[src/rtl/cache_control_nway_if.sv]
// Request, pmem, datapath-control and counter signals of the N-way cache controller.
// master = requester/datapath/memory side, slave = the controller itself.
interface cache_control_nway_if #(
  parameter int WAYS  = 4,
  parameter int SETS  = 8,
  parameter int CNT_W = 32
);
  localparam int WW = $clog2(WAYS);
  localparam int SW = $clog2(SETS);

  logic             mem_read;
  logic             mem_write;
  logic             mem_resp;
  logic [SW-1:0]    set_idx;
  logic [WAYS-1:0]  hit_vec;
  logic [WAYS-1:0]  valid_vec;
  logic [WAYS-1:0]  dirty_vec;
  logic [WW-1:0]    way_sel;
  logic [WAYS-1:0]  load_data;
  logic [WAYS-1:0]  load_tag;
  logic [WAYS-1:0]  load_valid;
  logic [WAYS-1:0]  load_dirty;
  logic             dirty_in;
  logic             data_in_sel;
  logic             pmem_addr_sel;
  logic             pmem_read;
  logic             pmem_write;
  logic             pmem_resp;
  logic             count_clr;
  logic [CNT_W-1:0] hit_count;
  logic [CNT_W-1:0] miss_count;
  logic [CNT_W-1:0] wb_count;

  modport master (
    output mem_read, mem_write, set_idx, hit_vec, valid_vec, dirty_vec, pmem_resp, count_clr,
    input  mem_resp, way_sel, load_data, load_tag, load_valid, load_dirty, dirty_in,
           data_in_sel, pmem_addr_sel, pmem_read, pmem_write, hit_count, miss_count, wb_count
  );

  modport slave (
    input  mem_read, mem_write, set_idx, hit_vec, valid_vec, dirty_vec, pmem_resp, count_clr,
    output mem_resp, way_sel, load_data, load_tag, load_valid, load_dirty, dirty_in,
           data_in_sel, pmem_addr_sel, pmem_read, pmem_write, hit_count, miss_count, wb_count
  );
endinterface

[src/rtl/cache_control_nway.sv]
// N-way write-back/write-allocate cache controller: tree-PLRU replacement,
// writeback-then-allocate miss handling, saturating hit/miss/writeback counters.
module cache_control_nway #(
  parameter int WAYS  = 4,
  parameter int SETS  = 8,
  parameter int CNT_W = 32
) (
  input  logic                clk,
  input  logic                rst_n,
  cache_control_nway_if.slave bus
);
  localparam int WW = $clog2(WAYS);
  localparam int SW = $clog2(SETS);
  localparam int NB = WAYS - 1;

  typedef enum logic [1:0] {COMPARE, WRITEBACK, ALLOCATE} state_t;

  state_t               state_q, state_d;
  logic [SETS-1:0][NB-1:0] plru_q;
  logic [WW-1:0]        victim_q;
  logic [SW-1:0]        set_q;
  logic                 replay_q;
  logic [CNT_W-1:0]     hit_cnt_q, miss_cnt_q, wb_cnt_q;

  logic [WW-1:0]   hit_way, victim, way_sel;
  logic [WAYS-1:0] load_data, load_tag, load_valid, load_dirty;
  logic            mem_resp, dirty_in, data_in_sel, pmem_addr_sel, pmem_read, pmem_write;
  logic            hit_now, miss_now, wb_done, replay_set, touch;
  logic [SW-1:0]   touch_set;
  logic [WW-1:0]   touch_way;

  // Walk the heap from the root; each node bit picks the half holding the victim.
  function automatic logic [WW-1:0] tree_victim(input logic [NB-1:0] t);
    int node;
    logic [WW-1:0] w;
    node = 0;
    w    = '0;
    for (int l = WW-1; l >= 0; l--) begin
      w[l] = t[node];
      node = 2*node + 1 + int'(t[node]);
    end
    return w;
  endfunction

  function automatic logic [NB-1:0] tree_touch(input logic [NB-1:0] t, input logic [WW-1:0] w);
    int node;
    logic [NB-1:0] r;
    node = 0;
    r    = t;
    for (int l = WW-1; l >= 0; l--) begin
      r[node] = ~w[l];
      node    = 2*node + 1 + int'(w[l]);
    end
    return r;
  endfunction

  function automatic logic [CNT_W-1:0] bump(input logic [CNT_W-1:0] c, input logic en);
    return (en && !(&c)) ? c + 1'b1 : c;
  endfunction

  always_comb begin
    hit_way = '0;
    for (int i = 0; i < WAYS; i++)
      if (bus.hit_vec[i]) hit_way = WW'(i);
  end

  // Invalid ways take precedence over the PLRU choice; lowest index wins.
  always_comb begin
    victim = tree_victim(plru_q[bus.set_idx]);
    for (int i = WAYS-1; i >= 0; i--)
      if (!bus.valid_vec[i]) victim = WW'(i);
  end

  always_comb begin
    state_d       = state_q;
    way_sel       = '0;
    load_data     = '0;
    load_tag      = '0;
    load_valid    = '0;
    load_dirty    = '0;
    mem_resp      = 1'b0;
    dirty_in      = 1'b0;
    data_in_sel   = 1'b0;
    pmem_addr_sel = 1'b0;
    pmem_read     = 1'b0;
    pmem_write    = 1'b0;
    hit_now       = 1'b0;
    miss_now      = 1'b0;
    wb_done       = 1'b0;
    replay_set    = 1'b0;
    touch         = 1'b0;
    touch_set     = bus.set_idx;
    touch_way     = hit_way;
    // Outputs are forced low while reset is held, even with a request pending.
    if (rst_n) begin
      case (state_q)
        COMPARE: begin
          if (bus.mem_read || bus.mem_write) begin
            if (|bus.hit_vec) begin
              hit_now  = 1'b1;
              touch    = 1'b1;
              way_sel  = hit_way;
              mem_resp = 1'b1;
              if (bus.mem_write) begin
                load_data[hit_way]  = 1'b1;
                load_dirty[hit_way] = 1'b1;
                dirty_in            = 1'b1;
              end
            end else begin
              miss_now = 1'b1;
              state_d  = (bus.valid_vec[victim] && bus.dirty_vec[victim]) ? WRITEBACK : ALLOCATE;
            end
          end
        end
        WRITEBACK: begin
          pmem_write    = 1'b1;
          pmem_addr_sel = 1'b1;
          way_sel       = victim_q;
          if (bus.pmem_resp) begin
            wb_done = 1'b1;
            state_d = ALLOCATE;
          end
        end
        ALLOCATE: begin
          pmem_read   = 1'b1;
          data_in_sel = 1'b1;
          way_sel     = victim_q;
          if (bus.pmem_resp) begin
            load_data[victim_q]  = 1'b1;
            load_tag[victim_q]   = 1'b1;
            load_valid[victim_q] = 1'b1;
            load_dirty[victim_q] = 1'b1;
            touch      = 1'b1;
            touch_set  = set_q;
            touch_way  = victim_q;
            replay_set = 1'b1;
            state_d    = COMPARE;
          end
        end
        default: state_d = COMPARE;
      endcase
    end
  end

  always_ff @(posedge clk or negedge rst_n) begin
    if (!rst_n) begin
      state_q  <= COMPARE;
      plru_q   <= '0;
      victim_q <= '0;
      set_q    <= '0;
      replay_q <= 1'b0;
    end else begin
      state_q <= state_d;
      if (miss_now) begin
        victim_q <= victim;
        set_q    <= bus.set_idx;
      end
      if (touch) plru_q[touch_set] <= tree_touch(plru_q[touch_set], touch_way);
      if (replay_set)   replay_q <= 1'b1;
      else if (hit_now) replay_q <= 1'b0;
    end
  end

  // The replayed hit after a fill belongs to the miss, not to the hit count.
  always_ff @(posedge clk or negedge rst_n) begin
    if (!rst_n) begin
      hit_cnt_q  <= '0;
      miss_cnt_q <= '0;
      wb_cnt_q   <= '0;
    end else if (bus.count_clr) begin
      hit_cnt_q  <= '0;
      miss_cnt_q <= '0;
      wb_cnt_q   <= '0;
    end else begin
      hit_cnt_q  <= bump(hit_cnt_q, hit_now && !replay_q);
      miss_cnt_q <= bump(miss_cnt_q, miss_now);
      wb_cnt_q   <= bump(wb_cnt_q, wb_done);
    end
  end

  assign bus.way_sel       = way_sel;
  assign bus.load_data     = load_data;
  assign bus.load_tag      = load_tag;
  assign bus.load_valid    = load_valid;
  assign bus.load_dirty    = load_dirty;
  assign bus.mem_resp      = mem_resp;
  assign bus.dirty_in      = dirty_in;
  assign bus.data_in_sel   = data_in_sel;
  assign bus.pmem_addr_sel = pmem_addr_sel;
  assign bus.pmem_read     = pmem_read;
  assign bus.pmem_write    = pmem_write;
  assign bus.hit_count     = hit_cnt_q;
  assign bus.miss_count    = miss_cnt_q;
  assign bus.wb_count      = wb_cnt_q;
endmodule

[src/flat_wrapper.sv]
// flat-port wrapper written by rule: the top's interface ports become plain ports
module cache_control_nway_flat 
#(
  parameter int WAYS  = 4,
  parameter int SETS  = 8,
  parameter int CNT_W = 32
)
  (clk, rst_n, bus_mem_read, bus_mem_write, bus_set_idx, bus_hit_vec, bus_valid_vec, bus_dirty_vec, bus_pmem_resp, bus_count_clr, bus_mem_resp, bus_way_sel, bus_load_data, bus_load_tag, bus_load_valid, bus_load_dirty, bus_dirty_in, bus_data_in_sel, bus_pmem_addr_sel, bus_pmem_read, bus_pmem_write, bus_hit_count, bus_miss_count, bus_wb_count);
  cache_control_nway_if #(.WAYS(WAYS), .SETS(SETS), .CNT_W(CNT_W)) bus_i ();
  input  logic clk;
  input  logic rst_n;
  input wire logic [$bits(bus_i.mem_read)-1:0] bus_mem_read;
  input wire logic [$bits(bus_i.mem_write)-1:0] bus_mem_write;
  input wire logic [$bits(bus_i.set_idx)-1:0] bus_set_idx;
  input wire logic [$bits(bus_i.hit_vec)-1:0] bus_hit_vec;
  input wire logic [$bits(bus_i.valid_vec)-1:0] bus_valid_vec;
  input wire logic [$bits(bus_i.dirty_vec)-1:0] bus_dirty_vec;
  input wire logic [$bits(bus_i.pmem_resp)-1:0] bus_pmem_resp;
  input wire logic [$bits(bus_i.count_clr)-1:0] bus_count_clr;
  output wire logic [$bits(bus_i.mem_resp)-1:0] bus_mem_resp;
  output wire logic [$bits(bus_i.way_sel)-1:0] bus_way_sel;
  output wire logic [$bits(bus_i.load_data)-1:0] bus_load_data;
  output wire logic [$bits(bus_i.load_tag)-1:0] bus_load_tag;
  output wire logic [$bits(bus_i.load_valid)-1:0] bus_load_valid;
  output wire logic [$bits(bus_i.load_dirty)-1:0] bus_load_dirty;
  output wire logic [$bits(bus_i.dirty_in)-1:0] bus_dirty_in;
  output wire logic [$bits(bus_i.data_in_sel)-1:0] bus_data_in_sel;
  output wire logic [$bits(bus_i.pmem_addr_sel)-1:0] bus_pmem_addr_sel;
  output wire logic [$bits(bus_i.pmem_read)-1:0] bus_pmem_read;
  output wire logic [$bits(bus_i.pmem_write)-1:0] bus_pmem_write;
  output wire logic [$bits(bus_i.hit_count)-1:0] bus_hit_count;
  output wire logic [$bits(bus_i.miss_count)-1:0] bus_miss_count;
  output wire logic [$bits(bus_i.wb_count)-1:0] bus_wb_count;
  assign bus_i.mem_read = bus_mem_read;
  assign bus_i.mem_write = bus_mem_write;
  assign bus_i.set_idx = bus_set_idx;
  assign bus_i.hit_vec = bus_hit_vec;
  assign bus_i.valid_vec = bus_valid_vec;
  assign bus_i.dirty_vec = bus_dirty_vec;
  assign bus_i.pmem_resp = bus_pmem_resp;
  assign bus_i.count_clr = bus_count_clr;
  assign bus_mem_resp = bus_i.mem_resp;
  assign bus_way_sel = bus_i.way_sel;
  assign bus_load_data = bus_i.load_data;
  assign bus_load_tag = bus_i.load_tag;
  assign bus_load_valid = bus_i.load_valid;
  assign bus_load_dirty = bus_i.load_dirty;
  assign bus_dirty_in = bus_i.dirty_in;
  assign bus_data_in_sel = bus_i.data_in_sel;
  assign bus_pmem_addr_sel = bus_i.pmem_addr_sel;
  assign bus_pmem_read = bus_i.pmem_read;
  assign bus_pmem_write = bus_i.pmem_write;
  assign bus_hit_count = bus_i.hit_count;
  assign bus_miss_count = bus_i.miss_count;
  assign bus_wb_count = bus_i.wb_count;
  cache_control_nway #(.WAYS(WAYS), .SETS(SETS), .CNT_W(CNT_W)) u_core (.clk(clk), .rst_n(rst_n), .bus(bus_i));
endmodule
[config.mk]
export PLATFORM = ihp-sg13g2
export DESIGN_NAME = cache_control_nway_flat
export DESIGN_NICKNAME = d
export VERILOG_FILES = /design/src/rtl/cache_control_nway_if.sv /design/src/rtl/cache_control_nway.sv /design/src/flat_wrapper.sv
export SDC_FILE = /design/constraint.sdc
export NUM_CORES = 1
export LEC_CHECK = 0
export BUFFER_PORTS_ARGS = -buffer_cell sg13g2_buf_2
export CAP_MARGIN = 30
export CORE_MARGIN = 24
export CORE_UTILIZATION = 45
export CTS_BUF_LIST = sg13g2_buf_4 sg13g2_buf_8 sg13g2_buf_16
export DETAILED_ROUTE_END_ITERATION = 8
export PLACE_DENSITY = 0.64
export SYNTH_ARGS = -nofsm -noshare
export SYNTH_HDL_FRONTEND = slang
export SYNTH_SLANG_ARGS = --single-unit
[constraint.sdc]
create_clock -name clk -period 3.5 [get_ports clk]
set_input_delay 0.175 -clock clk [delete_from_list [all_inputs] [get_ports clk]]
set_output_delay 0.175 -clock clk [all_outputs]
set_load 0.01 [all_outputs]
==> Word level (Yosys, flattened, before mapping) <==
Index checks and enable logic that the tools add are counted.
W data, S select, Z words.
{ "totals": {"register_bits": 128, "latch_bits": 0, "mem_bits_rw": 0, "romBits": 0, "input_bits": 21, "output_inout_bits": 120, "word_cells": 148, "memories": 0} }
{ "classes": {"addsub": 5, "multipliers": 0, "div": 0, "magnitude_cmp": 11, "n_eq_ne": 6, "shifts": 0, "n_mux": 84, "bitwise": 2, "reduce_logical": 25} }
{ "op_table": {"columns": ["op", "count"], "rows": [
  ["$mux W32", 6],
  ["$add A32 B1 Y32 const B", 3],
  ["$reduce_and A32 Y1", 3],
  ["$lt A32 B4 Y1 const B", 2],
  ["$mux W2", 17],
  ["$mux W1", 33],
  ["$ge A32 B1 Y1 const B", 1],
  ["$mux W4", 7],
  ["$bwmux W24", 1],
  ["$bmux W3 S3", 2],
  ["$mux W3", 6],
  ["$demux W3 S3", 1],
  ["$logic_and A1 B1 Y1", 9],
  ["$lt A2 B3 Y1 const B", 3],
  ["$lt A3 B4 Y1 const B", 2],
  ["$pmux W4 S2", 1],
  ["$reduce_bool A2 Y1", 4],
  ["$bmux W1 S2", 3],
  ["$demux W1 S2", 3],
  ["$ne A2 B2 Y1 const B", 3],
  ["$pmux W2 S3", 1],
  ["$reduce_and A5 Y1", 1],
  ["$add A1 B1 Y2 const A", 2],
  ["$ge A2 B1 Y1 const B", 2],
  ["other kinds (13)", 17]
]} }

==> Logic depth before layout (Yosys ltp) <==
Gate-level depths: netlist of run 1.
{ "logic_depth": {"word_depth": 17, "depth_mapped": 11, "mapped_depth_nobuf": 6} }

==> Worst setup path after synthesis of run 1 <==
No wires, ideal clock.
{ "synth_path": {"kind": "reg-to-reg", "startpoint": "register u_core.hit_cnt_q[8] (netlist: u_core.bus.hit_count[8])", "endpoint": "register u_core.hit_cnt_q[18] (netlist: u_core.bus.hit_count[18])", "arrival_time_ps": 1285, "required_time_ps": 3376, "slack_ps": 2091, "path_stages_with_launch": 9, "path_buffers": 2, "period_less_slack_ps": 1409, "path_cell_list": "dfrbpq_1 > and4_1 > buf_8 > nand4_1 > or2_2 > buf_1 > nor4_1 > xnor2_1 > nor2_1"} }
{ "synth_between": {"elab_chain_len": 4} }
{ "synth_lines": {"columns": ["item", "line", "rtl"], "rows": [
  ["from (decl)", "cache_control_nway.sv:23", "logic [CNT_W-1:0] hit_cnt_q, miss_cnt_q, wb_cnt_q;"],
  ["from (signal assigned)", "cache_control_nway.sv:175", "hit_cnt_q <= bump(hit_cnt_q, hit_now && !replay_q);"],
  ["branches (longest 4 deep; another with $add A32 B1 Y32)", null, null]
]} }
Several ways; the timed one is not identified. The select of a mux whose other input is x is not followed.
A chain may end at the register's enable or synchronous reset.

==> Worst setup path after layout of run 1 <==
{ "layout_path": {"startpoint": "register u_core.state_q[1]", "endpoint": "output bus_load_dirty[1]"} }
{ "layout_between": {"elab_chain_len": 3} }
{ "layout_lines": {"columns": ["item", "line", "rtl"], "rows": [
  ["from (decl)", "cache_control_nway.sv:18", "state_t state_q, state_d;"],
  ["from (signal assigned)", "cache_control_nway.sv:153", "state_q <= state_d;"],
  ["$eq A2 B2 Y1 / $logic_not A2 Y1 (equally long branches)", "cache_control_nway.sv:96", "case (state_q)"],
  ["$pmux W4 S2 (*)", "cache_control_nway.sv:96", null],
  ["$mux W4 (*)", "cache_control_nway.sv:95", "if (rst_n) begin"],
  ["to (decl)", "flat_wrapper.sv:25", "output wire logic [$bits(bus_i.load_dirty)-1:0] bus_load_dirty;"]
]} }
Mark *: on every way between the ends. The rest lies on a longest branch, timed or not.

==> results of run 1 <==
==> state kept, by name, summed over array words and instances, names as in the netlist <==
| signal | count |
|---|---|
| u_core.state_q | 2 |
| u_core.victim_q | 2 |
| u_core.set_q | 3 |
| u_core.bus.miss_count | 32 |
| u_core.bus.wb_count | 32 |
| u_core.replay_q | 1 |
| u_core.plru_q | 24 |
| u_core.bus.hit_count | 32 |
==> power groups by stage <==
stage | sequential (µW) | combinational [µW] | clock [µW]
after floorplan | 2200 | 256 | 0
after detailed placement | 2240 | 333 | 0
after CTS | 2230 | 337 | 1910
after global placement | 2240 | 329 | 0
final | 2230 | 337 | 1890
after global routing | 2240 | 373 | 1980
==> per-layer routing <==
metal / vias to the layer above / global-route usage (%) / part of all wire [%]
Metal1: 3421 / - / -
Metal2: 2962 / 19.5 / 56
Metal3: 88 / 11.8 / 43
Metal4: 4 / 0 / 1.4
Metal5: - / 0 / 0.072
==> cells by family after synthesis <==
family / after synthesis
XOR/XNOR: 83
AO/OA/AOI/OAI: 75
buffers and inverters: 119
AND/OR/NAND/NOR: 419
multiplexers: 39
flip-flops: 128
==> placed cells by master (no fill, tap or decap), drive strengths merged, types with 4 or more instances in the layout <==
| cell | synthesis | routed |
|---|---|---|
| and2 | 26 | 26 |
| or2 | 10 | 10 |
| xor2 | 22 | 22 |
| nor2b | 12 | 12 |
| or3 | 4 | 4 |
| mux4 | 6 | 6 |
| dfrbpq | 128 | 128 |
| dlygate4sd3 | 0 | 4 |
| buf | 81 | 252 |
| nand2b | 12 | 12 |
| a221oi | 6 | 6 |
| nand3 | 39 | 39 |
| nand4 | 40 | 40 |
| nor2 | 115 | 115 |
| inv | 38 | 38 |
| and3 | 8 | 8 |
| a21o | 8 | 8 |
| nand2 | 48 | 48 |
| and4 | 21 | 21 |
| xnor2 | 61 | 61 |
| a22oi | 5 | 5 |
| o21ai | 39 | 39 |
| nor4 | 29 | 29 |
| mux2 | 33 | 33 |
| a21oi | 17 | 17 |
| nand3b | 6 | 6 |
| nor3 | 47 | 47 |
==> worst max-delay path, cell delays in order, from the launching register on <==
cell	delay, ns
dfrbpq_1	0.22
buf_1	0.14
inv_1	0.14
buf_1	0.17
nor2_1	0.33
nand2_1	0.17
nor2_1	0.13
or2_1	0.12
buf_2	0.09
==> through the flow <==
| step | setup slack [ns] | hold slack (ns) | instance area [µm²] |
|---|---|---|---|
| finish | 1.45 | 0.0648 | 16500 |
| global placement | 1.56 | 0.280 | 14900 |
| floorplan | 2.09 | 0.262 | 13900 |
| CTS | 1.45 | 0.0406 | 16500 |
| detailed placement | 1.49 | 0.283 | 14900 |
| global route | 1.29 | 0.0708 | 16500 |
==> final cells by class <==
type / count / area [µm²] / share of cell area, %
multi-input cells: 616 / 6680 / 40.6
repair buffers: 207 / 1790 / 10.9
inverters: 38 / 207 / 1.26
clock buffers: 49 / 1500 / 9.14
flip-flops and latches: 128 / 6270 / 38.1
==> final timing paths <==
kind | start | end | slack (ns) | cells after the start
worst max-delay path | u_core.state_q[1]$_DFFE_PN0P_ | bus_load_dirty[1] | 1.45 | 8
worst min-delay path | bus_valid_vec[2] | u_core.victim_q[0]$_DFFE_PN0P_ | 0.06 | 3
worst max register to register | u_core.state_q[1]$_DFFE_PN0P_ | u_core.plru_q[20]$_DFFE_PN0P_ | 1.59 | 9
worst min register to register | u_core.plru_q[0]$_DFFE_PN0P_ | u_core.plru_q[0]$_DFFE_PN0P_ | 0.29 | 2
max in group asynchronous | rst_n | u_core.bus.wb_count[19]$_DFFE_PN0P_ | 2.30 | 6
min in group asynchronous | rst_n | u_core.state_q[1]$_DFFE_PN0P_ | 0.21 | 2
==> what timing repair did <==
action,4_1_cts,5_1_grt
endpoints found under the setup margin,0,0
setup buffers,0,0
hold buffers,4,0
resized for setup,0,0
hold endpoints to repair,3,0
==> flow_metrics.py, run 1 <==
metrics = {
    "clock_tree": {
        "clock_path_buffers": 3,
        "cts.clk_slew.worst_paths_ns": 0.03,
        "cts.sinks": 128,
        "ctsHtreeMaxLevel": 5,
        "cts_tree": "done",
        "root_buffer": "buf_8",
        "cts_made_buffers": 49,
        "clk_latency_ns": 0.37,
    },
    "timing": {
        "fin_tns_setup_ns": 0,
        "worstMarginPinSlew_ns": 0.475,
        "hold_viol": 0,
        "drv_fanout": 1,
        "final-max-slew-violation-count": 0,
        "max_freq_mhz": 488,
        "maxSlewHeadroom_pct": 81.1,
        "fin_crit_ns": 2.05,
        "fin_skew_ns": 0.0150,
        "rsz0062_at_grt": "no",
        "finalCritPeriodShare_pct": 58.5,
        "setup_viol": 0,
    },
    "worst_setup_path": {
        "cp_max_fo": 8,
        "arrival_ns": 1.87,
        "startpoint_type": "flop",
        "cp-end-kind": "primary output",
        "worstSetupPathType": "reg -> out",
        "required_ns": 3.32,
    },
    "routing": {
        "routedLengthmetal2_mm": 16.3,
        "remaining_drc_errors": 0,
        "totalWireLength_mm": 29.1,
        "metal3_length_mm": 12.4,
        "wl_metal4_um": 406,
        "vias": 6475,
        "wl_per_cell_um": 28.0,
        "drt_pre_antenna_iters": 4,
        "final_antenna_net_count": 0,
        "drt_iter0_markers": 291,
        "viasPerCell": 6.24,
    },
    "run_status": {
        "violations": "fanout limit",
        "outcome": "finished, violations left",
    },
    "grt": {
        "grt_remaining_overflow": 0,
        "grt_max_degree": 17,
        "grt_pass1_wl_mm": 45.3,
        "track_usage_pct": 7.60,
        "grt_antenna_before_repair": 0,
        "grt_pass1_vias": 6528,
    },
    "power_and_ir_drop": {
        "power.internal_uw": 3660,
        "switching_power_uw": 793,
        "swShare_pct": 17.8,
        "p_total_uw": 4460,
        "p_per_area_nw_per_um2": 271,
        "p_clk_share_pct": 42.4,
        "combPwrFrac_pct": 7.6,
        "power_frac_seq_pct": 50.0,
        "cellLeakagePower_uw": 0.922,
        "max-vdd-ir-drop_mv": 2.58,
    },
    "cells_and_area": {
        "layout-drive-gt1-share_pct": 19.3,
        "num-fill-cells": 1708,
        "syn2layout_area_growth_pct": 18.4,
        "stdcell_count": 1038,
        "final_util_pct": 55.1,
        "antenna-diode-count": 0,
        "fin_nets": 1061,
    },
    "synth": {
        "ys_seq_area_share_pct": 45.1,
        "yosysTopAreaCell": "dfrbpq_1",
        "synth_top_cell_area_share_pct": 45.1,
        "syn-cell-area_um2": 13900,
        "syn-mean-instance-area_um2": 16.1,
        "synth_xor_xnor_area_share_pct": 8.67,
        "synthTopCellsByCount": "dfrbpq_1 (128), nor2_1 (113), xnor2_1 (61)",
        "synth-compound-area-share_pct": 5.48,
        "yosys_warnings": 1,
        "synthFlopType": "dfrbpq_1",
        "synthCells": 863,
        "synth.area.top_cells": "dfrbpq_1 (45%), xnor2_1 (6.4%), nor2_1 (5.9%)",
        "syn_nets": 884,
        "synth_comb_area_leader": "simple AND/OR/NAND/NOR gates",
        "yosys.cell_types.count": 35,
        "synth-seq-cells": 128,
        "synth-simple-area-share_pct": 28.0,
        "synth.most_common_cell": "dfrbpq_1",
        "yosys-mux-area-fraction_pct": 5.95,
    },
    "die": {
        "tap_cells": 0,
        "die_height_um": 224,
        "coreArea_um2": 29900,
        "die-area_um2": 50100,
        "ios": 141,
        "initial_utilization_pct": 46.5,
        "die_w_um": 224,
        "row_count": 45,
    },
    "place": {
        "globalplace.congestion": 0.532,
        "io_buffers": 140,
        "dpl.hpwl_mm": 22.7,
        "dp_cells": 985,
    },
    "worst_hold_path": {
        "hp-class": "in -> reg",
    },
    "flow_run": {
        "cap_violations": 0,
    },
}
Power figures use the tool's default switching activity.
==> run 2: changes to the inputs <==
--- a/config.mk
+++ b/config.mk
@@ -5,6 +5,7 @@
 export SDC_FILE = /design/constraint.sdc
 export NUM_CORES = 1
 export LEC_CHECK = 0
+export ABC_AREA = 1
 export BUFFER_PORTS_ARGS = -buffer_cell sg13g2_buf_2
 export CAP_MARGIN = 30
 export CORE_MARGIN = 24
==> constraint.sdc (replaced) <==
create_clock -name clk -period 2.1 [get_ports clk]
set_input_delay 0.105 -clock clk [delete_from_list [all_inputs] [get_ports clk]]
set_output_delay 0.105 -clock clk [all_outputs]
set_load 0.01 [all_outputs]
==> run 2 against run 1 <==
  * Via count increased by 29%
  * Critical path depth up 18
  * Sequential cell count unchanged
  * The run ends with fanout limit, setup timing unresolved
  * First-iteration DRC count grew 43%
  * Register-to-register slack worse by 2.2 ns
  * Synthesized cell count is 20% higher
  * Largest cell class unchanged
  * Critical path type is now reg -> reg
==> flow_metrics.py, run 2 <==
metrics = {
    "routing": {
        "totalWireLength_mm": 35.1,
        "wl_per_cell_um": 23.8,
        "drt_pre_antenna_iters": 4,
        "remaining_drc_errors": 0,
        "vias": 8323,
        "viasPerCell": 5.65,
        "final_antenna_net_count": 0,
        "drt_iter0_markers": 416,
    },
    "clock_tree": {
        "clock_path_buffers": 3,
        "cts.clk_slew.worst_paths_ns": 0.02,
        "ctsHtreeMaxLevel": 5,
        "cts.sinks": 128,
        "clk_latency_ns": 0.38,
        "cts_tree": "done",
        "root_buffer": "buf_8",
        "cts_made_buffers": 49,
    },
    "worst_setup_path": {
        "required_ns": 2.35,
        "cp_max_fo": 2,
        "worstSetupPathType": "reg -> reg",
        "arrival_ns": 2.93,
        "startpoint_type": "flop",
        "cp-end-kind": "flop",
    },
    "timing": {
        "hold_viol": 0,
        "rsz0062_at_grt": "yes",
        "fin_skew_ns": 0.0182,
        "fin_crit_ns": 2.68,
        "maxSlewHeadroom_pct": 82.1,
        "worstMarginPinSlew_ns": 0.448,
        "max_freq_mhz": 374,
        "final-max-slew-violation-count": 0,
        "drv_fanout": 1,
        "finalCritPeriodShare_pct": 127,
        "fin_ws_ns": -0.576,
        "setup_viol": 96,
    },
    "synth": {
        "synthTopCellsByCount": "nand2_1 (208), inv_1 (136), dfrbpq_1 (128)",
        "syn-cell-area_um2": 13800,
        "synthFlopType": "dfrbpq_1",
        "synthCells": 1033,
        "synth-seq-cells": 128,
        "synth.area.top_cells": "dfrbpq_1 (46%), nand2_1 (11%), nand3_1 (6.5%)",
        "ys_seq_area_share_pct": 45.5,
        "syn-mean-instance-area_um2": 13.3,
        "yosysTopAreaCell": "dfrbpq_1",
        "yosys.cell_types.count": 28,
        "synth.most_common_cell": "nand2_1",
        "syn_nets": 1054,
        "synth_top_cell_area_share_pct": 45.5,
        "yosys_warnings": 1,
    },
    "grt": {
        "grt_antenna_before_repair": 0,
        "track_usage_pct": 9.20,
        "grt_pass1_vias": 8216,
        "grt_remaining_overflow": 0,
        "grt_max_degree": 17,
        "grt_pass1_wl_mm": 53.3,
    },
    "place": {
        "globalplace.congestion": 0.587,
        "io_buffers": 140,
        "place_ws_ns": -0.526,
        "dpl.hpwl_mm": 24.9,
    },
    "cells_and_area": {
        "layout-drive-gt1-share_pct": 28.8,
        "antenna-diode-count": 0,
        "final_util_pct": 66.9,
        "layout_common_cells": "buf_1 (240), buf_2 (159), inv_1 (131)",
        "syn2layout_area_growth_pct": 44.4,
        "fin_nets": 1494,
        "final_common_cell": "buf_1",
    },
    "run_status": {
        "outcome": "finished, violations left",
        "violations": "fanout limit, setup timing",
    },
    "power_and_ir_drop": {
        "cellLeakagePower_uw": 0.758,
        "p_per_area_nw_per_um2": 395,
        "max-vdd-ir-drop_mv": 21.7,
    },
    "die": {
        "ios": 141,
        "die_w_um": 223,
        "die_height_um": 223,
        "row_count": 45,
        "die-area_um2": 49700,
        "tap_cells": 0,
        "initial_utilization_pct": 46.3,
        "coreArea_um2": 29700,
    },
    "flow_run": {
        "cap_violations": 0,
    },
    "worst_hold_path": {
        "hp-class": "in -> reg",
    },
}
run 2: cell count changes after synthesis, moves of 12 or more:
cell | previous run | this run
nand2_1 | 48 | 208
inv_1 | 38 | 136
nand3_1 | 39 | 98
a21oi_1 | 15 | 72
xnor2_1 | 61 | 5
mux2_1 | 33 | 8
nor4_1 | 25 | 1
and2_1 | 26 | 3
nor3_1 | 45 | 67
and4_1 | 21 | 0
nor3_2 | 2 | 17
xor2_1 | 22 | 7
buf_2 | 20 | 8
run 2: final cells by class:
cell class / count / area (µm²)
repair buffers: 447 / 4500
flip-flops and latches: 128 / 6290
inverters: 137 / 784
clock inverters: 3 / 16.3
multi-input cells: 710 / 6800
clock buffers: 49 / 1500
fillers: 1497 / 9830
run 2: cell families after synthesis:
kind of cell,count (synthesis),synth area share (%)
DFF,128,45.5
muxes,8,1.05
buffers and inverters,195,9.09
and+or+nand+nor,563,34.4
xor gates and xnor gates,12,1.26
AOI/OAI and AO/OA,127,8.72
run 2: final timing paths:
kind	from	endpoint	slack, ns	cells after the start
worst max-delay path	u_core.bus.miss_count[0]$_DFFE_PN0P_	u_core.bus.miss_count[23]$_DFFE_PN0P_	-0.58	26
worst min-delay path	bus_pmem_resp	u_core.state_q[1]$_DFFE_PN0P_	0.07	4
worst max register to register	u_core.bus.miss_count[0]$_DFFE_PN0P_	u_core.bus.miss_count[23]$_DFFE_PN0P_	-0.58	26
worst min register to register	u_core.bus.wb_count[31]$_DFFE_PN0P_	u_core.bus.wb_count[31]$_DFFE_PN0P_	0.29	2
max in group asynchronous	rst_n	u_core.bus.miss_count[17]$_DFFE_PN0P_	0.93	6
min in group asynchronous	rst_n	u_core.bus.wb_count[20]$_DFFE_PN0P_	0.15	2
run 2: where the power goes:
part	switching, µW	internal [µW]
sequential	108	3700
combinational	468	396
clock	929	2260
run 2: per-layer routing:
layer   GRT usage (%)  wire [µm]  up-vias
Metal1              -          -     4366
Metal2           22.8      18200     3729
Metal3           14.4      15300      228
Metal4          0.528       1530        0
Metal5              0          0        -
run 2: stage by stage:
stage / area (µm²) / std cells / total power [µW] / hold slack (ns) / setup TNS, ns
6_report: 19900 / 1474 / 7860 / 0.0731 / -46.49
5_1_grt: 19900 / 1474 / 8130 / 0.0810 / -68.90
4_1_cts: 19200 / 1463 / 7830 / 0.0511 / -34.28
3_5_place_dp: 16200 / 1297 / 4560 / 0.292 / -39.79
3_3_place_gp: 16200 / 1297 / 4550 / 0.291 / -34.14
2_1_floorplan: 14100 / 1033 / 4330 / 0.202 / -52.75
run 2: timing repair:
| item | in CTS | in global routing |
|---|---|---|
| gates resized for setup | 85 | 102 |
| endpoints found under the hold margin | 2 | 0 |
| hold buffers | 3 | 0 |
| pin swaps | 26 | 28 |
| cloned | 0 | 0 |
| setup endpoints to repair | 96 | 112 |
| setup buffers | 113 | 25 |
run 2: critical path, cell delays in order (launching register included):
cell,delay (ns)
dfrbpq_2,0.18
nand2_2,0.06
nor3_2,0.11
nand4_1,0.18
nor3_2,0.16
nand4_1,0.13
buf_2,0.11
nor3_2,0.08
nand4_1,0.16
nor3_2,0.14
nand4_1,0.15
buf_1,0.10
buf_1,0.06
buf_1,0.06
buf_1,0.07
buf_1,0.08
buf_1,0.07
buf_1,0.07
buf_1,0.06
buf_1,0.06
buf_1,0.06
buf_1,0.08
nor2_2,0.07
nor2_1,0.06
nor3_2,0.10
nand2_2,0.06
nand2_1,0.03
==> run 3: changes to the inputs <==
==> constraint.sdc (replaced) <==
create_clock -name clk -period 2.1 [get_ports clk]
set_input_delay 0.105 -clock clk [delete_from_list [all_inputs] [get_ports clk]]
set_output_delay 0.105 -clock clk [all_outputs]
set_load 0.1 [all_outputs]
==> run 3 against run 2 <==
  * The flow still finishes with violations (fanout limit, setup timing)
  * Sequential power is essentially flat
  * Sequential cell count is the same
  * Sequential share of layout area shrank 0.24 points
  * First-iteration DRC count grew 36%
  * Final area grew 0.99%
  * Non-clock buffer count grew 30
  * Worst setup slack lost 0.39 ns
  * Critical path depth grew 9
  * Maximum frequency shrank 13%
  * Via count grew 5.3%
  * Combinational power grew 19%
==> flow_metrics.py, run 3 (synthesis gave the netlist of run 2 again) <==
metrics = {
    "power_and_ir_drop": {
        "combPwrFrac_pct": 12.7,
        "p_per_area_nw_per_um2": 401,
        "p_clk_share_pct": 39.8,
        "power.internal_uw": 6360,
        "cellLeakagePower_uw": 0.745,
        "power_frac_seq_pct": 47.4,
        "max-vdd-ir-drop_mv": 8.06,
        "swShare_pct": 21.0,
        "switching_power_uw": 1690,
    },
    "worst_setup_path": {
        "cp-end-kind": "flop",
        "rr_startpoint": "u_core.bus.miss_count[0]$_DFFE_PN0P_",
        "path_buf_inv": 27,
        "cp_top_family": "buffers and inverters",
        "startpoint_type": "flop",
        "max_stage_delay_ns": 0.18,
        "arrival_ns": 3.32,
        "crit_cells": 35,
        "r2r_slack_ns": -0.96,
        "worstSetupPathType": "reg -> reg",
        "worst_path_most_repeated_cell": "buf_1",
        "cp-startpoint": "u_core.bus.miss_count[0]$_DFFE_PN0P_",
        "reg2reg_to": "u_core.bus.miss_count[8]$_DFFE_PN0P_",
        "critPathCapture": "u_core.bus.miss_count[8]$_DFFE_PN0P_",
        "crit_slowest_cell": "dfrbpq_2",
        "cp_max_fo": 2,
        "required_ns": 2.36,
        "r2r.worst_path.cells": 35,
    },
    "die": {
        "row_count": 45,
        "tap_cells": 0,
        "initial_utilization_pct": 46.3,
        "ios": 141,
        "coreArea_um2": 29700,
        "die_w_um": 223,
        "die-area_um2": 49700,
        "die_height_um": 223,
    },
    "grt": {
        "grtUsagemetal3_pct": 14.8,
        "top_usage_layer": "Metal2",
        "grt_max_degree": 17,
        "grt_pass1_vias": 8488,
        "grt_pass1_wl_mm": 54.4,
        "grt_remaining_overflow": 0,
        "grt_use_metal4_pct": 0.259,
        "grt_use_metal2_pct": 23.1,
        "track_usage_pct": 9.32,
        "grt_antenna_before_repair": 0,
    },
    "timing": {
        "fin_tns_setup_ns": -54.56,
        "maxSlewHeadroom_pct": 82.0,
        "fin_skew_ns": 0.0206,
        "hold_viol": 0,
        "worstMarginPinSlew_ns": 0.451,
        "finalCritPeriodShare_pct": 146,
        "max_freq_mhz": 326,
        "drv_fanout": 1,
        "fin_ws_ns": -0.964,
        "setup_viol": 96,
        "rsz0062_at_grt": "yes",
        "final-max-slew-violation-count": 0,
        "fin_crit_ns": 3.06,
    },
    "clock_tree": {
        "root_buffer": "buf_8",
        "ctsHtreeMaxLevel": 5,
        "clock_path_buffers": 3,
        "cts.sinks": 128,
        "cts.clk_slew.worst_paths_ns": 0.03,
        "cts_tree": "done",
        "cts_made_buffers": 49,
        "clk_latency_ns": 0.38,
    },
    "cells_and_area": {
        "antenna-diode-count": 0,
        "stdcell_count": 1506,
        "fin_nets": 1524,
        "final_common_cell": "buf_1",
        "layout-drive-gt1-share_pct": 29.3,
        "final_area_um2": 20100,
        "num-fill-cells": 1505,
        "syn2layout_area_growth_pct": 45.8,
        "layout_common_cells": "buf_1 (282), buf_2 (148), inv_1 (132)",
        "final_util_pct": 67.6,
    },
    "place": {
        "postPlaceCellArea_um2": 16300,
        "io_buffers": 140,
        "dp_cells": 1292,
        "place_ws_ns": -0.492,
        "globalplace.congestion": 0.585,
        "dpl.hpwl_mm": 24.4,
    },
    "worst_hold_path": {
        "hp-class": "in -> reg",
        "whs_path_depth": 3,
    },
    "run_status": {
        "violations": "fanout limit, setup timing",
        "outcome": "finished, violations left",
    },
    "routing": {
        "wl_per_cell_um": 24.2,
        "totalWireLength_mm": 36.4,
        "vias": 8766,
        "drt_pre_antenna_iters": 5,
        "viasPerCell": 5.82,
        "drt_iter0_markers": 564,
        "final_antenna_net_count": 0,
        "remaining_drc_errors": 0,
    },
    "flow_run": {
        "cap_violations": 0,
    },
}
==> run 3: cell types whose count changed in the layout (fill, tap and decap cells not counted), moves of 2 or more <==
cell      previous run  this run
nand2_2            102       113
dfrbpq_2             9        17
buf_1              240       282
buf_2              159       148
nor2_2               5        13
a21o_1               9         7
inv_4                0         2
a21o_2               0         2
nand2_1            110        99
buf_8               63        67
dfrbpq_1           119       111
nor2_1             107        99
buf_16              27        23
==> run 3: metrics by stage <==
| step | hold WS [ns] | power [µW] |
|---|---|---|
| after floorplan | 0.202 | 4510 |
| after global placement | 0.293 | 4750 |
| after detailed placement | 0.295 | 4760 |
| after CTS | 0.0221 | 8040 |
| after global routing | 0.0572 | 8310 |
| final | 0.0439 | 8060 |
==> run 3: tightest hold or removal path: stages <==
cell and delay [ns]:
buf_2 0.06, inv_1 0.12, a21oi_1 0.09
==> run 3: area by class of cell <==
| type | instances | area [µm²] | area share, % |
|---|---|---|---|
| repair buffers | 477 | 4600 | 22.9 |
| inverters | 137 | 782 | 3.89 |
| clock inverters | 5 | 27.2 | 0.136 |
| flip-flops and latches | 128 | 6300 | 31.4 |
| multi-input cells | 710 | 6870 | 34.2 |
| clock buffers | 49 | 1500 | 7.49 |
==> run 3: timing repair <==
item                                    CTS  global route
setup buffers                           144            68
endpoints found under the setup margin   96            96
gates cloned                              0             0
endpoints found under the hold margin     3             0
hold buffers                              3             0
pin swaps                                20            33
resized for setup                        98           100
==> run 3: routing by layer <==
metal,vias up,wire (µm)
Metal5,-,4
Metal3,321,15800
Metal2,4020,18400
Metal1,4423,-
Metal4,2,2110
==> run 3: power groups by stage <==
stage | clock (µW) | combinational [µW] | sequential [µW]
after global placement | 0 | 907 | 3850
final | 3210 | 1030 | 3820
after CTS | 3220 | 996 | 3820
after global routing | 3360 | 1110 | 3840
after detailed placement | 0 | 913 | 3850
after floorplan | 0 | 684 | 3830
==> run 3: worst min path at each step <==
stage	startpoint	to	slack (ns)
2_1_floorplan	rst_n	u_core.bus.hit_count[10]$_DFFE_PN0P_	0.20
3_3_place_gp	u_core.set_q[1]$_DFFE_PN0P_	u_core.set_q[1]$_DFFE_PN0P_	0.29
3_5_place_dp	u_core.plru_q[0]$_DFFE_PN0P_	u_core.plru_q[0]$_DFFE_PN0P_	0.30
4_1_cts	bus_set_idx[0]	u_core.set_q[0]$_DFFE_PN0P_	0.02
5_1_grt	bus_set_idx[0]	u_core.set_q[0]$_DFFE_PN0P_	0.06
6_report	bus_set_idx[0]	u_core.set_q[0]$_DFFE_PN0P_	0.04
